<file path="src/rtl/shake_arbiter_pkg.sv">
`default_nettype none
// ============================================================================
// Module      : shake_arbiter_pkg
// Description : Shared definitions for the SHAKE core arbiter: FSM state
//               encoding and the default core data width.
// Revision    : 1.0 - initial release
// ============================================================================
package shake_arbiter_pkg;

    // Data word width of the keccak_top streaming interface.
    localparam int SHAKE_W = 32;

    // Arbiter session states.
    typedef enum logic [1:0] {
        ST_IDLE  = 2'd0,
        ST_GRANT = 2'd1,
        ST_FLUSH = 2'd2
    } arb_state_t;

endpackage
`default_nettype wire

</file>
<file path="src/rtl/shake_arbiter_rr_pick.sv">
`default_nettype none
// ============================================================================
// Module      : rr_pick
// Description : Combinational round-robin selector. Searches req upward from
//               last+1 with wrap-around and returns the first set bit.
// Ports       : req      - request vector
//               last     - index of the previous winner
//               pick     - one-hot winner (zero when req is zero)
//               pick_idx - binary index of the winner
//               any      - high when at least one request is set
// Revision    : 1.0 - initial release
// ============================================================================
module rr_pick #(
    parameter int NUM_REQ = 2,
    parameter int IDX_W   = (NUM_REQ > 1) ? $clog2(NUM_REQ) : 1
) (
    input  logic [NUM_REQ-1:0] req,
    input  logic [IDX_W-1:0]   last,
    output logic [NUM_REQ-1:0] pick,
    output logic [IDX_W-1:0]   pick_idx,
    output logic               any
);

    logic             w_found;
    logic [IDX_W-1:0] w_pos;

    assign any = |req;

    // Offsets 1..NUM_REQ visit every client once, ending with last itself,
    // so the previous winner has the lowest priority.
    always_comb begin
        pick     = '0;
        pick_idx = '0;
        w_found  = 1'b0;
        w_pos    = '0;
        for (int k = 1; k <= NUM_REQ; k++) begin
            w_pos = IDX_W'((int'(last) + k) % NUM_REQ);
            if (!w_found && req[w_pos]) begin
                w_found       = 1'b1;
                pick          = '0;
                pick[w_pos]   = 1'b1;
                pick_idx      = w_pos;
            end
        end
    end

endmodule
`default_nettype wire

</file>
<file path="src/rtl/shake_arbiter.sv">
`default_nettype none
// ============================================================================
// Module      : shake_arbiter
// Description : Shares one keccak_top SHAKE core between NUM_REQ hash
//               clients. A client holds the core for a whole session
//               (while its req is high); sessions are granted round-robin and
//               every session ends with a one-cycle force_done flush.
// Ports       : clk, rst                 - clock, async active-high reset
//               req / gnt                - session request / one-hot grant
//               din_*_req, dout_*_req    - per-client streaming handshakes
//               force_done_req           - per-client early terminate
//               *_shake                  - single core-side interface
//               busy                     - high in GRANT or FLUSH
// Revision    : 1.0 - initial release
// ============================================================================
module shake_arbiter
    import shake_arbiter_pkg::*;
#(
    parameter int NUM_REQ = 2,
    parameter int W       = SHAKE_W
) (
    input  logic                 clk,
    input  logic                 rst,
    input  logic [NUM_REQ-1:0]   req,
    output logic [NUM_REQ-1:0]   gnt,
    input  logic [NUM_REQ-1:0]   din_valid_req,
    input  logic [NUM_REQ*W-1:0] din_req,
    output logic [NUM_REQ-1:0]   din_ready_req,
    output logic [NUM_REQ-1:0]   dout_valid_req,
    input  logic [NUM_REQ-1:0]   dout_ready_req,
    output logic [W-1:0]         dout_req,
    input  logic [NUM_REQ-1:0]   force_done_req,
    output logic                 din_valid_shake,
    output logic [W-1:0]         din_shake,
    input  logic                 din_ready_shake,
    input  logic                 dout_valid_shake,
    input  logic [W-1:0]         dout_shake,
    output logic                 dout_ready_shake,
    output logic                 force_done_shake,
    output logic                 busy
);

    localparam int               IDX_W      = $clog2(NUM_REQ);
    localparam logic [IDX_W-1:0] C_LAST_RST = IDX_W'(NUM_REQ - 1);

    arb_state_t         r_state;
    arb_state_t         w_state_nxt;
    logic [NUM_REQ-1:0] r_gnt;
    logic [NUM_REQ-1:0] w_gnt_nxt;
    logic [IDX_W-1:0]   r_last;       // doubles as the granted index in GRANT
    logic [IDX_W-1:0]   w_last_nxt;

    logic [NUM_REQ-1:0] w_pick;
    logic [IDX_W-1:0]   w_pick_idx;
    logic               w_any;

    logic [W-1:0]       w_din_words [NUM_REQ];

    // Split the flat client data bus into words for the routing mux.
    generate
        for (genvar i = 0; i < NUM_REQ; i++) begin : g_unpack
            assign w_din_words[i] = din_req[i*W +: W];
        end
    endgenerate

    rr_pick #(
        .NUM_REQ (NUM_REQ),
        .IDX_W   (IDX_W)
    ) u_rr_pick (
        .req      (req),
        .last     (r_last),
        .pick     (w_pick),
        .pick_idx (w_pick_idx),
        .any      (w_any)
    );

    always_ff @(posedge clk or posedge rst) begin
        if (rst) begin
            r_state <= ST_IDLE;
            r_gnt   <= '0;
            r_last  <= C_LAST_RST;
        end else begin
            r_state <= w_state_nxt;
            r_gnt   <= w_gnt_nxt;
            r_last  <= w_last_nxt;
        end
    end

    // Next state plus routing. Outputs decode from the registered state so
    // an asynchronous reset silences every routed signal at once.
    always_comb begin
        w_state_nxt      = r_state;
        w_gnt_nxt        = r_gnt;
        w_last_nxt       = r_last;
        din_valid_shake  = 1'b0;
        din_shake        = '0;
        dout_ready_shake = 1'b0;
        force_done_shake = 1'b0;
        din_ready_req    = '0;
        dout_valid_req   = '0;

        case (r_state)
            ST_IDLE: begin
                if (w_any) begin
                    w_gnt_nxt   = w_pick;
                    w_last_nxt  = w_pick_idx;
                    w_state_nxt = ST_GRANT;
                end
            end
            ST_GRANT: begin
                din_valid_shake        = din_valid_req[r_last];
                din_shake              = w_din_words[r_last];
                dout_ready_shake       = dout_ready_req[r_last];
                force_done_shake       = force_done_req[r_last];
                din_ready_req[r_last]  = din_ready_shake;
                dout_valid_req[r_last] = dout_valid_shake;
                // Any handshake in flight when req drops is simply abandoned.
                if (!req[r_last]) begin
                    w_gnt_nxt   = '0;
                    w_state_nxt = ST_FLUSH;
                end
            end
            ST_FLUSH: begin
                force_done_shake = 1'b1;
                w_state_nxt      = ST_IDLE;
            end
            default: begin
                w_gnt_nxt   = '0;
                w_state_nxt = ST_IDLE;
            end
        endcase
    end

    assign gnt      = r_gnt;
    assign busy     = (r_state != ST_IDLE);
    assign dout_req = dout_shake;

endmodule
`default_nettype wire

</file>
<file path="config.mk">
export PLATFORM = asap7
export DESIGN_NAME = shake_arbiter
export DESIGN_NICKNAME = d
export VERILOG_FILES = /design/src/rtl/shake_arbiter_pkg.sv /design/src/rtl/shake_arbiter_rr_pick.sv /design/src/rtl/shake_arbiter.sv
export SDC_FILE = /design/constraint.sdc
export NUM_CORES = 1
export LEC_CHECK = 0
export ABC_AREA = 1
export BUFFER_PORTS_ARGS = -buffer_cell BUFx3_ASAP7_75t_R
export CAP_MARGIN = 15
export CORE_ASPECT_RATIO = 0.7
export CORE_MARGIN = 1.2
export CORE_UTILIZATION = 35
export CORNER = WC
export CTS_BUF_LIST = BUFx16f_ASAP7_75t_R
export DETAILED_ROUTE_END_ITERATION = 7
export GPL_ROUTABILITY_DRIVEN = 1
export GPL_TIMING_DRIVEN = 0
export PLACE_DENSITY = 0.95
export SLEW_MARGIN = 30
export SYNTH_ARGS = -nofsm -noshare
export SYNTH_HDL_FRONTEND = slang
export SYNTH_SLANG_ARGS = --single-unit
</file>
<file path="constraint.sdc">
# times in ps, capacitances in fF
create_clock -name clk -period 760 [get_ports clk]
set_clock_uncertainty 5 [all_clocks]
set_input_delay 38 -clock clk [delete_from_list [all_inputs] [get_ports clk]]
set_output_delay 38 -clock clk [all_outputs]
set_load 1 [all_outputs]
</file>
**Word level (Yosys, flattened, before mapping)**

Index checks and enable logic that the tools add are counted.

- Register bits after elaboration: 5
- Bits in latches: 0
- Word-level logic and storage cells: 69
- Memory bits (read-only): 0
- Memory bits (writable): 0
- Memories kept: 0

- Magnitude comparators: 7
- Multiplexer cells: 38
- Divide/modulo/power cells: 0
- Shift operators: 0
- $mul: 0
- Bitwise gates (word level): 4
- Add/sub/neg operators: 2
- Reduce and logical (&&, ||, !) cells: 11
- Eq/ne operators: 4

Operator list:

| operator | number |
|---|---|
| $mux W32 | 4 |
| $mux W1 | 20 |
| $mux W2 | 8 |
| $lt A1 B2 Y1 const B | 3 |
| $pmux W2 S3 | 1 |
| $and A2 B2 Y2 | 2 |
| $logic_and A1 B1 Y1 | 4 |
| $pmux W2 S2 | 1 |
| $reduce_and A2 Y1 | 2 |
| $demux W1 S1 | 3 |
| $ge A1 B1 Y1 const B | 3 |
| $reduce_and A3 Y1 | 1 |
| $add A1 B1 Y1 const B | 2 |
| $eq A2 B1 Y1 const B | 1 |
| $eq A2 B2 Y1 const B | 1 |
| $ge A2 B2 Y1 const B | 1 |
| $logic_not A2 Y1 | 1 |
| $ne A2 B1 Y1 const B | 1 |
| $ne A2 B2 Y1 const B | 1 |
| $not A1 Y2 | 1 |
| $pmux W1 S2 | 1 |
| $reduce_bool A2 Y1 | 1 |
| $reduce_or A2 Y1 | 1 |
| $logic_not A1 Y1 | 1 |
| $not A1 Y1 | 1 |

**Logic depth before layout (Yosys ltp)**

Gate-level depths: netlist (run 1).

- Depth in word-level cells: 9
- Mapped depth: 6
- Gate-level depth less buffers: 5

**Hierarchy**

A second synthesis (run 1) with hierarchy kept.

- Cell total of the unflattened synthesis: 155
- Area, all modules: 15.717 µm²

By module, submodules not included:

| module | cells each | instances | area an instance (µm²) |
|---|---|---|---|
| shake_arbiter | 148 | 1 | 15.163 |
| rr_pick | 7 | 1 | 0.554 |

**Least setup slack after synthesis (run 1)**

OpenSTA, ideal clock, no wires.

- Path kind: register -> output
- From: register r_state[0]
- To: output din_shake[27]
- Data required time: 717.0 ps
- Cell stages (with the launch flop): 7
- Arrival time: 269.6 ps
- Path slack: 447.4 ps
- Path through: DFFASRHQNx1 > INVx4 > NAND2x2 > INVx4 > BUFx6f > OA21x2 > OA21x2

- Cells in the longest elaborated chain, start to end: 2

RTL lines:

| what | line | RTL |
|---|---|---|
| start: declaration | shake_arbiter.sv:46 | `arb_state_t r_state;` |
| start signal: assignment | shake_arbiter.sv:83 | `r_state <= w_state_nxt;` |
| $eq A2 B1 Y1 | shake_arbiter.sv:102 | `case (r_state)` |
| $mux W32 | shake_arbiter.sv:102 |  |
| end: declaration | shake_arbiter.sv:34 | `output logic [W-1:0] din_shake,` |

Every way passes these cells.

**Worst setup path after layout (run 1)**

- From: register r_last
- To: output din_shake[12]

- Cells in the longest elaborated chain, start to end: 5

RTL lines:

| what | line | RTL |
|---|---|---|
| start: declaration | shake_arbiter.sv:50 | `logic [IDX_W-1:0] r_last;` |
| start signal: assignment | shake_arbiter.sv:85 | `r_last <= w_last_nxt;` |
| $not A1 Y2 (not written as such) | shake_arbiter.sv:112 | `din_shake = w_din_words[r_last];` |
| $mux W32 (not written as such) (3 in series) | shake_arbiter.sv:112 |  |
| $mux W32 | shake_arbiter.sv:102 |  |

Every way passes these cells. The select of a mux whose other input is x is not followed.

==> results.sh, run 1 <==
export IMPL_crit_path_cell_trace="INVx2 -> BUFx3 -> BUFx2 -> OA21x2 -> BUFx3"
export IMPL_place_port_buffers=149
export IMPL_outcome="complete, no violations"
export IMPL_fmaxAchievable_ghz=2.46
export IMPL_worst_ep_required_time_ps=717
export IMPL_ratio_of_cells_with_drive_above_1_in_the_final_layout=0.887
export IMPL_total_standard_cell_area_after_synthesis_sq_um=15.5
export IMPL_number_of_drc_markers_in_iteration_0=18
export IMPL_n_antenna_cell=0
export IMPL_fp_dieH_um=7.98
export IMPL_synthMostInstantiatedCell="OA21x2_ASAP7_75t_R"
export IMPL_hold_path_class="in -> async"
export IMPL_critical_path_class="reg -> out"
export IMPL_cts_root_to_sink_buffers=2
export IMPL_drc=0
export IMPL_first_global_vias=2084
export IMPL_crit_path_max_fanout=10
export IMPL_cts_tree="built"
export IMPL_ys_warnings_count=1
export IMPL_cp_data_arrival_time_ps=364
export IMPL_clock_transition_at_the_registers_of_the_reported_paths_ps=10
export IMPL_synth_main_ff_cell="DFFASRHQNx1_ASAP7_75t_R"
export IMPL_worst_rel_slew_slack=0.719
export IMPL_core_area_sq_um=42.6
export IMPL_grt_use_total=0.0915
export IMPL_report_final_hold_viol_count=0
export IMPL_areaGrowthSynthToFinish_pct=99.0
export IMPL_vias=2082
export IMPL_r2r_end="gnt[0]$_DFFE_PP0P_"
export IMPL_post_layout_instance_area_sq_um=30.9
export IMPL_dr_pass1_iters=2
export IMPL_initial_core_util=0.365
export IMPL_grt_setup_unrepaired="no"
export IMPL_p_sw_frac=0.343
export IMPL_clock_root_buffer="BUFx16f_ASAP7_75t_R"
export IMPL_clkLatencyLatePin_ps=47
export IMPL_final_min_period_over_clock_period=0.535
export IMPL_cell_area_power_density_nw_per_um2=6550
export IMPL_synth_top_area_cell="OA21x2_ASAP7_75t_R"
export IMPL_critical_path_most_common_cell="BUFx3_ASAP7_75t_R"
export IMPL_drtAntennaViolNets=0
export IMPL_final_nets=418
export IMPL_postCtsSetupRepairBufs=0
export IMPL_leakagePower_nw=471
export IMPL_numClockSinks=5
export IMPL_power_frac_comb=0.804
export IMPL_p_seq_frac=0.070
export IMPL_avgSynthCellArea_sq_um=0.102
export IMPL_p_switching_w=0.0000695
export IMPL_post_route_util=0.726
export IMPL_netlist_top_cells_area="OA21x2_ASAP7_75t_R 45%, BUFx2_ASAP7_75t_R 18%, DFFASRHQNx1_ASAP7_75t_R 12%"
export IMPL_drt_wl_total_um=652
export IMPL_worst_slew_pin_slew_ps=89.8
export IMPL_wl_per_cell_um=1.87
export IMPL_postSynth_asyncResetShare=1.00
export IMPL_timing_critical_path_from_type="register"
export IMPL_gpl_final_weighted_congestion=0.511
export IMPL_timing_critical_path_slowest_stage_cell="DFFASRHQNx1_ASAP7_75t_R"
export IMPL_tritoncts_num_buffers=3
export IMPL_max_stage_delay_ps=116
export IMPL_largest_net_degree_at_the_start_of_global_routing=11
export IMPL_drv_cap=0
export IMPL_fin_crit_ps=407
export IMPL_syn_instance_count=152
export IMPL_synth_yosys_seq_area_share=0.122
export IMPL_worst_setup_path_end_kind="primary output"
export IMPL_final_max_slew_violation_count=0
export IMPL_post_layout_nonfiller_instances=349
export IMPL_r2r_cells=4
export IMPL_chipWidth_um=10.4
export IMPL_regToRegSetupSlack_ps=460
export IMPL_die_area_sq_um=82.7
export IMPL_gr_total_overflow=0
export IMPL_vdd_ir_drop_max_mv=2.55
export IMPL_cts_htree_levels=1
export IMPL_post_synth_num_cell_types=21
export IMPL_ioPinCount=182
export IMPL_number_of_gates_resized_after_cts=0
export IMPL_post_dr_vias_cell=5.97
export IMPL_synth_cells_most_frequent="69 x OA21x2_ASAP7_75t_R, 38 x BUFx2_ASAP7_75t_R"
export IMPL_synth_seq_cells=5
export IMPL_synth_top_cell_area_share=0.453
export IMPL_hpwl_um=593
export IMPL_power_clock_fraction=0.127
export IMPL_ctsHoldBuffers=0
export IMPL_grt_pass1_wl_um=954
export IMPL_internal_power_w=0.000133
export IMPL_row_count=20
export IMPL_detailed_place_area_sq_um=29.9
export IMPL_worst_r2r_startpoint="r_last$_DFFE_PP1P_"
export IMPL_setup_viol=0
export IMPL_numPlacedInstances=345
export IMPL_tns_ps=0
==> worst max-delay path: cells and delay by family, from the launching register on <==
kind | cells | cell delay [ps]
AO/OA/AOI/OAI | 1 | 44
buffers and inverters | 4 | 154
flip-flops | 1 | 116
==> placed cells by master (no fill, tap or decap) <==
| cell | count |
|---|---|
| TIEHIx1_ASAP7_75t_R | 5 |
| NAND2x1_ASAP7_75t_R | 4 |
| BUFx16f_ASAP7_75t_R | 3 |
| BUFx3_ASAP7_75t_R | 150 |
| OAI21x1_ASAP7_75t_R | 2 |
| NOR2x1_ASAP7_75t_R | 2 |
| BUFx2_ASAP7_75t_R | 38 |
| AND3x1_ASAP7_75t_R | 5 |
| INVx2_ASAP7_75t_R | 1 |
| INVx4_ASAP7_75t_R | 2 |
| NOR3x1_ASAP7_75t_R | 1 |
| OR3x1_ASAP7_75t_R | 1 |
| AOI21x1_ASAP7_75t_R | 1 |
| AO21x1_ASAP7_75t_R | 3 |
| AND2x2_ASAP7_75t_R | 2 |
| OA21x2_ASAP7_75t_R | 69 |
| DFFASRHQNx1_ASAP7_75t_R | 5 |
| OR2x2_ASAP7_75t_R | 1 |
| BUFx6f_ASAP7_75t_R | 5 |
| AO22x2_ASAP7_75t_R | 1 |
| NAND2x2_ASAP7_75t_R | 2 |
| INVx1_ASAP7_75t_R | 6 |
==> flip-flops by register name, summed over array words and instances, names as in the netlist <==
| signal | cells |
|---|---|
| r_state | 2 |
| r_last | 1 |
| gnt | 2 |
==> kinds of logic after synthesis <==
group,after synthesis,synth area share
simple gates,18,0.114
buf+inv,52,0.260
flops,5,0.122
compound gates,76,0.502
other cells,1,0.00281
==> how the worst max path moves through the flow <==
stage / from / end / cells after the start
3_5_place_dp: r_last$_DFFE_PP1P_ / din_shake[12] / 5
6_report: r_last$_DFFE_PP1P_ / din_shake[12] / 5
2_1_floorplan: r_state[0]$_DFFE_PP0P_ / din_shake[27] / 6
3_3_place_gp: r_last$_DFFE_PP1P_ / din_shake[23] / 5
5_1_grt: r_last$_DFFE_PP1P_ / din_shake[12] / 5
4_1_cts: r_last$_DFFE_PP1P_ / din_shake[12] / 5
==> layout make-up <==
class / count / area [sq um]
clock inverter: 1 / 0.0437
sequential: 5 / 1.90
clock buffer: 3 / 0.962
buffer: 44 / 3.59
tie: 5 / 0.219
tap: 40 / 1.17
timing repair buffer: 149 / 13.0
multi-input combinational: 94 / 9.56
fill: 277 / 11.6
inverter: 8 / 0.452
==> routing by layer <==
metal  GRT usage  vias to the layer above  routed length, um
M6             0                        0                  0
M1             -                      795                  -
M4        0.0350                      108                 76
M3         0.159                      227                252
M5        0.0749                        0                105
M7             0                        -                  0
M2         0.187                      952                217
==> per-stage QoR <==
stage	setup slack (ps)	total power, W	hold slack [ps]
6_report	353	0.000203	0.658
5_1_grt	339	0.000212	2.32
4_1_cts	349	0.000205	1.02
3_5_place_dp	400	0.000178	50.5
3_3_place_gp	403	0.000177	50.4
2_1_floorplan	447	0.000121	21.5
==> power groups by stage <==
stage                     clock network [W]  registers (W)  logic [W]
after floorplan                           0      0.0000138   0.000108
after global placement                    0      0.0000142   0.000162
after detailed placement                  0      0.0000143   0.000164
after CTS                         0.0000259      0.0000142   0.000164
after global routing              0.0000265      0.0000144   0.000171
final                             0.0000257      0.0000141   0.000163
Note: power is estimated with default switching activity, not from simulation.
==> run 2: changes to the inputs <==
- CORE_UTILIZATION: 35 -> 29
- PLACE_DENSITY: 0.95 -> 0.87
- clock period: 760 -> 360 ps (I/O delays scaled with it)
==> results.sh, run 2 (synthesized netlist as in run 1, its figures left out) <==
export IMPL_largest_net_degree_at_the_start_of_global_routing=11
export IMPL_postLayoutSetupSlackWorst_ps=-16.7
export IMPL_final_min_period_over_clock_period=1.05
export IMPL_drc=0
export IMPL_leakagePower_nw=480
export IMPL_vdd_ir_drop_max_mv=5.84
export IMPL_row_count=22
export IMPL_number_of_drc_markers_in_iteration_0=14
export IMPL_die_area_sq_um=95.1
export IMPL_clock_transition_at_the_registers_of_the_reported_paths_ps=10
export IMPL_chipWidth_um=11.2
export IMPL_fp_dieH_um=8.53
export IMPL_first_global_vias=2142
export IMPL_worst_setup_path_end_kind="primary output"
export IMPL_numClockSinks=5
export IMPL_post_layout_instance_area_sq_um=31.6
export IMPL_hold_path_class="in -> async"
export IMPL_regToRegSetupSlack_ps=45
export IMPL_dr_pass1_iters=2
export IMPL_r2r_cells=6
export IMPL_gpl_final_weighted_congestion=0.570
export IMPL_cts_root_to_sink_buffers=2
export IMPL_ioPinCount=182
export IMPL_report_final_hold_viol_count=0
export IMPL_wl_per_cell_um=1.89
export IMPL_grt_pass1_wl_um=992
export IMPL_cts_htree_levels=1
export IMPL_crit_path_max_fanout=10
export IMPL_cp_buffers_inverters=4
export IMPL_fin_crit_ps=377
export IMPL_timing_critical_path_slowest_stage_cell="DFFASRHQNx1_ASAP7_75t_R"
export IMPL_drt_wl_total_um=679
export IMPL_worst_ep_required_time_ps=337
export IMPL_cts_tree="built"
export IMPL_initial_core_util=0.301
export IMPL_final_max_slew_violation_count=0
export IMPL_r2r_end="gnt[0]$_DFFE_PP0P_"
export IMPL_core_area_sq_um=51.6
export IMPL_violations="setup timing"
export IMPL_areaGrowthSynthToFinish_pct=103
export IMPL_grt_use_total=0.0832
export IMPL_hpwl_um=592
export IMPL_setup_viol=34
export IMPL_outcome="finished, violations left"
export IMPL_layout_cells_most_common="BUFx3_ASAP7_75t_R"
export IMPL_vias=2070
export IMPL_layout_common_cells="152 x BUFx3_ASAP7_75t_R, 69 x OA21x2_ASAP7_75t_R, 42 x BUFx2_ASAP7_75t_R"
export IMPL_grt_setup_unrepaired="yes"
export IMPL_clkLatencyLatePin_ps=47
export IMPL_drv_cap=0
export IMPL_cell_area_power_density_nw_per_um2=13900
export IMPL_worst_slew_pin_slew_ps=85.2
export IMPL_worst_path_dominant_cell_family="flip-flops"
export IMPL_drtAntennaViolNets=0
export IMPL_worst_rel_slew_slack=0.734
export IMPL_n_antenna_cell=0
export IMPL_max_stage_delay_ps=116
export IMPL_detailed_place_area_sq_um=30.0
export IMPL_final_nets=425
export IMPL_timing_critical_path_from_type="register"
export IMPL_clock_root_buffer="BUFx16f_ASAP7_75t_R"
export IMPL_pre_cts_ws_ps=23.4
export IMPL_fmaxAchievable_ghz=2.65
export IMPL_crit_path_cell_trace="INVx4 -> NAND2x2 -> INVx4 -> BUFx6f -> OA21x2 -> OA21x2 -> BUFx3"
export IMPL_critical_path_class="reg -> out"
export IMPL_worst_r2r_startpoint="r_state[0]$_DFFE_PP0P_"
export IMPL_cp_data_arrival_time_ps=354
export IMPL_gr_total_overflow=0
export IMPL_post_dr_vias_cell=5.75
export IMPL_ratio_of_cells_with_drive_above_1_in_the_final_layout=0.889
export IMPL_tritoncts_num_buffers=3
export IMPL_place_port_buffers=149
-- run 2: layout make-up --
class | instances | area (sq um)
Tie cell | 5 | 0.219
Clock inverter | 1 | 0.0437
Fill cell | 325 | 20.0
Clock buffer | 3 | 0.962
Inverter | 8 | 0.452
Multi-Input combinational cell | 94 | 9.56
Tap cell | 44 | 1.28
Buffer | 43 | 3.46
Sequential cell | 5 | 1.90
Timing Repair Buffer | 157 | 13.7
-- run 2: through the flow --
stage | util | hold WS, ps | TNS, ps | std cells | total power, W
6_report | 0.612 | 8.75 | -491 | 360 | 0.000439
5_1_grt | 0.612 | 10.2 | -829 | 360 | 0.000460
4_1_cts | 0.608 | 8.12 | -648 | 357 | 0.000439
3_5_place_dp | 0.582 | 31.5 | 0 | 349 | 0.000376
3_3_place_gp | 0.582 | 29.9 | 0 | 349 | 0.000373
2_1_floorplan | - | 1.51 | 0 | 156 | 0.000256
-- run 2: repair_timing --
item	4_1_cts	5_1_grt
endpoints found under the setup margin	35	39
setup buffers	2	4
hold buffers	1	0
resized for setup	2	2
cloned	1	0
endpoints found under the hold margin	5	0
-- run 2: layer usage --
| metal | global-route usage | routed length (um) |
|---|---|---|
| M7 | 0 | 0 |
| M6 | 0 | 0 |
| M5 | 0.0567 | 85 |
| M4 | 0.0498 | 111 |
| M3 | 0.145 | 263 |
| M2 | 0.161 | 219 |
-- run 2: how the worst max path moves through the flow --
stage	from	end	slack [ps]	cells past startpoint
floorplan	r_state[0]$_DFFE_PP0P_	din_shake[27]	67	6
finish	r_state[0]$_DFFE_PP0P_	din_shake[4]	-17	7
CTS	r_state[0]$_DFFE_PP0P_	din_shake[6]	-22	7
detailed placement	r_last$_DFFE_PP1P_	din_shake[19]	23	5
global route	r_state[0]$_DFFE_PP0P_	din_shake[1]	-28	7
global placement	r_last$_DFFE_PP1P_	din_shake[19]	24	5
-- run 2: where the power goes --
| group | switching (W) | internal (W) | leakage (nW) | total, W |
|---|---|---|---|---|
| Combinational | 0.000133 | 0.000222 | 448 | 0.000356 |
| Sequential | 0.00000704 | 0.0000212 | 11.2 | 0.0000282 |
| Clock | 0.00000940 | 0.0000452 | 21.6 | 0.0000546 |
| Total | 0.000150 | 0.000289 | 480 | 0.000439 |
-- run 2: tightest hold or removal path, stage by stage --
cell               delay, ps
BUFx2_ASAP7_75t_R         23
BUFx3_ASAP7_75t_R         24
INVx1_ASAP7_75t_R         33
==> run 3: changes to the inputs <==
- REMOVE_ABC_BUFFERS: unset -> 1
==> results.sh, run 3 (synthesized netlist as in run 1, its figures left out) <==
export IMPL_fp_dieH_um=8.53
export IMPL_core_area_sq_um=51.6
export IMPL_violations="setup timing"
export IMPL_gpl_final_weighted_congestion=0.523
export IMPL_timing_critical_path_slowest_stage_cell="DFFASRHQNx1_ASAP7_75t_R"
export IMPL_worst_rel_slew_slack=0.787
export IMPL_outcome="finished, violations left"
export IMPL_layout_cells_most_common="BUFx3_ASAP7_75t_R"
export IMPL_clkLatencyLatePin_ps=47
export IMPL_timing_critical_path_from_type="register"
export IMPL_cell_area_power_density_nw_per_um2=16200
export IMPL_ioPinCount=182
export IMPL_grt_setup_unrepaired="yes"
export IMPL_drtAntennaViolNets=0
export IMPL_areaGrowthSynthToFinish_pct=74.3
export IMPL_multi_input_logic_area_sq_um=9.62
export IMPL_worst_setup_path_end_kind="primary output"
export IMPL_layout_common_cells="119 x BUFx3_ASAP7_75t_R, 69 x OA21x2_ASAP7_75t_R, 8 x BUFx6f_ASAP7_75t_R"
export IMPL_worst_slew_pin_slew_ps=68.1
export IMPL_final_min_period_over_clock_period=1.02
export IMPL_crit_path_max_fanout=10
export IMPL_final_nets=361
export IMPL_fmaxAchievable_ghz=2.73
export IMPL_drt_wl_total_um=717
export IMPL_clock_transition_at_the_registers_of_the_reported_paths_ps=10
export IMPL_initial_core_util=0.301
export IMPL_leakagePower_nw=414
export IMPL_setup_viol=21
export IMPL_r2r_end="gnt[0]$_DFFE_PP0P_"
export IMPL_chipWidth_um=11.2
export IMPL_gr_total_overflow=0
export IMPL_cts_tree="built"
export IMPL_hold_path_class="in -> async"
export IMPL_worst_ep_required_time_ps=337
export IMPL_regToRegSetupSlack_ps=19
export IMPL_max_stage_delay_ps=106
export IMPL_report_final_hold_viol_count=0
export IMPL_critical_path_most_common_cell="OA21x2_ASAP7_75t_R"
export IMPL_fin_crit_ps=366
export IMPL_row_count=22
export IMPL_dr_pass1_iters=2
export IMPL_place_port_buffers=117
export IMPL_die_area_sq_um=95.1
export IMPL_drc=0
export IMPL_tns_ps=-91.1
export IMPL_largest_net_degree_at_the_start_of_global_routing=40
export IMPL_cp_data_arrival_time_ps=343
export IMPL_numClockSinks=5
export IMPL_grt_use_total=0.0863
export IMPL_cp_buffers_inverters=4
export IMPL_post_dr_vias_cell=6.15
export IMPL_clock_root_buffer="BUFx16f_ASAP7_75t_R"
export IMPL_number_of_drc_markers_in_iteration_0=23
export IMPL_layout_area_seq_sq_um=1.90
export IMPL_crit_path_cell_trace="INVx4 -> NAND2x2 -> BUFx6f -> INVx6 -> OA21x2 -> OA21x2 -> BUFx3"
export IMPL_critical_path_class="reg -> out"
export IMPL_worst_r2r_startpoint="r_state[0]$_DFFE_PP0P_"
export IMPL_tritoncts_num_buffers=3
export IMPL_vias=1819
export IMPL_worst_path_dominant_cell_family="flip-flops"
export IMPL_vdd_ir_drop_max_mv=5.58
export IMPL_drv_cap=0
export IMPL_wl_per_cell_um=2.42
export IMPL_first_global_vias=1863
export IMPL_hpwl_um=588
export IMPL_r2r_cells=7
export IMPL_postLayoutSetupSlackWorst_ps=-5.78
export IMPL_n_antenna_cell=0
export IMPL_final_max_slew_violation_count=0
export IMPL_cts_root_to_sink_buffers=2
export IMPL_timing_hold_ws_ps=6.87
export IMPL_pre_cts_ws_ps=-26.2
export IMPL_cts_htree_levels=1
export IMPL_grt_pass1_wl_um=978
export IMPL_count_of_filler_cells_inserted_in_the_layout=282
export IMPL_ratio_of_cells_with_drive_above_1_in_the_final_layout=0.861
==> run 3: cell count changes in the layout (fill, tap and decap cells not counted), sizes merged <==
cell     before  now
BUF         203  136
INV           9   11
CKINVDC       0    1
==> run 3: per-stage QoR <==
step	instance area [sq um]	std cells	util	power, W
4_1_cts	26.3	291	0.509	0.000426
5_1_grt	27.1	296	0.525	0.000458
2_1_floorplan	12.1	112	-	0.000221
6_report	27.1	296	0.525	0.000438
3_5_place_dp	24.2	278	0.468	0.000345
3_3_place_gp	23.6	273	0.458	0.000331
==> run 3: how the worst max path moves through the flow <==
stage                                 from                 end  slack, ps  depth (start not counted)
global route        r_state[0]$_DFFE_PP0P_       din_shake[11]        -15                          7
finish              r_state[0]$_DFFE_PP0P_       din_shake[10]         -6                          7
global placement        r_last$_DFFE_PP1P_  gnt[1]$_DFFE_PP0P_       -267                          5
detailed placement      r_last$_DFFE_PP1P_  gnt[0]$_DFFE_PP0P_        -26                          6
floorplan               r_last$_DFFE_PP1P_  gnt[1]$_DFFE_PP0P_       -165                          5
CTS                 r_state[0]$_DFFE_PP0P_       din_shake[13]         -6                          6
==> run 3: timing repair <==
item	in CTS	in global routing
gates resized for setup	14	3
endpoints found under the setup margin	42	35
setup buffers	6	3
pin swaps	0	1
gates cloned	2	2
hold buffers	1	0
endpoints found under the hold margin	5	0
==> run 3: power breakdown <==
group / switching, W / internal, W / total, W
Combinational: 0.000140 / 0.000217 / 0.000357
Clock: 0.00000897 / 0.0000452 / 0.0000542
Sequential: 0.00000544 / 0.0000212 / 0.0000266
==> run 3: final cells by class <==
class | count | area share
clock buffers | 3 | 0.0355
clock inverters | 1 | 0.00161
inverters | 8 | 0.0274
multi-input cells | 94 | 0.355
flip-flops and latches | 5 | 0.0700
well taps | 44 | 0.0474
tie cells | 5 | 0.00807
repair buffers | 133 | 0.445
repair inverters | 3 | 0.00969
==> run 3: worst register-to-register path: cells and delay by family, from the launching register on <==
kind | cells | stage delay, ps
AO/OA/AOI/OAI | 2 | 48
buffers and inverters | 3 | 91
flip-flops | 1 | 106
AND/OR/NAND/NOR | 2 | 57
==> run 3: metal layers <==
metal  global-route usage  wire [um]  vias to the layer above
M2                  0.146        220                      834
M5                 0.0502         86                       34
M6                 0.0559         42                        6
M4                 0.0938        161                      107
M1                      -          -                      681
M3                  0.113        205                      157
M7                      0          0                        -
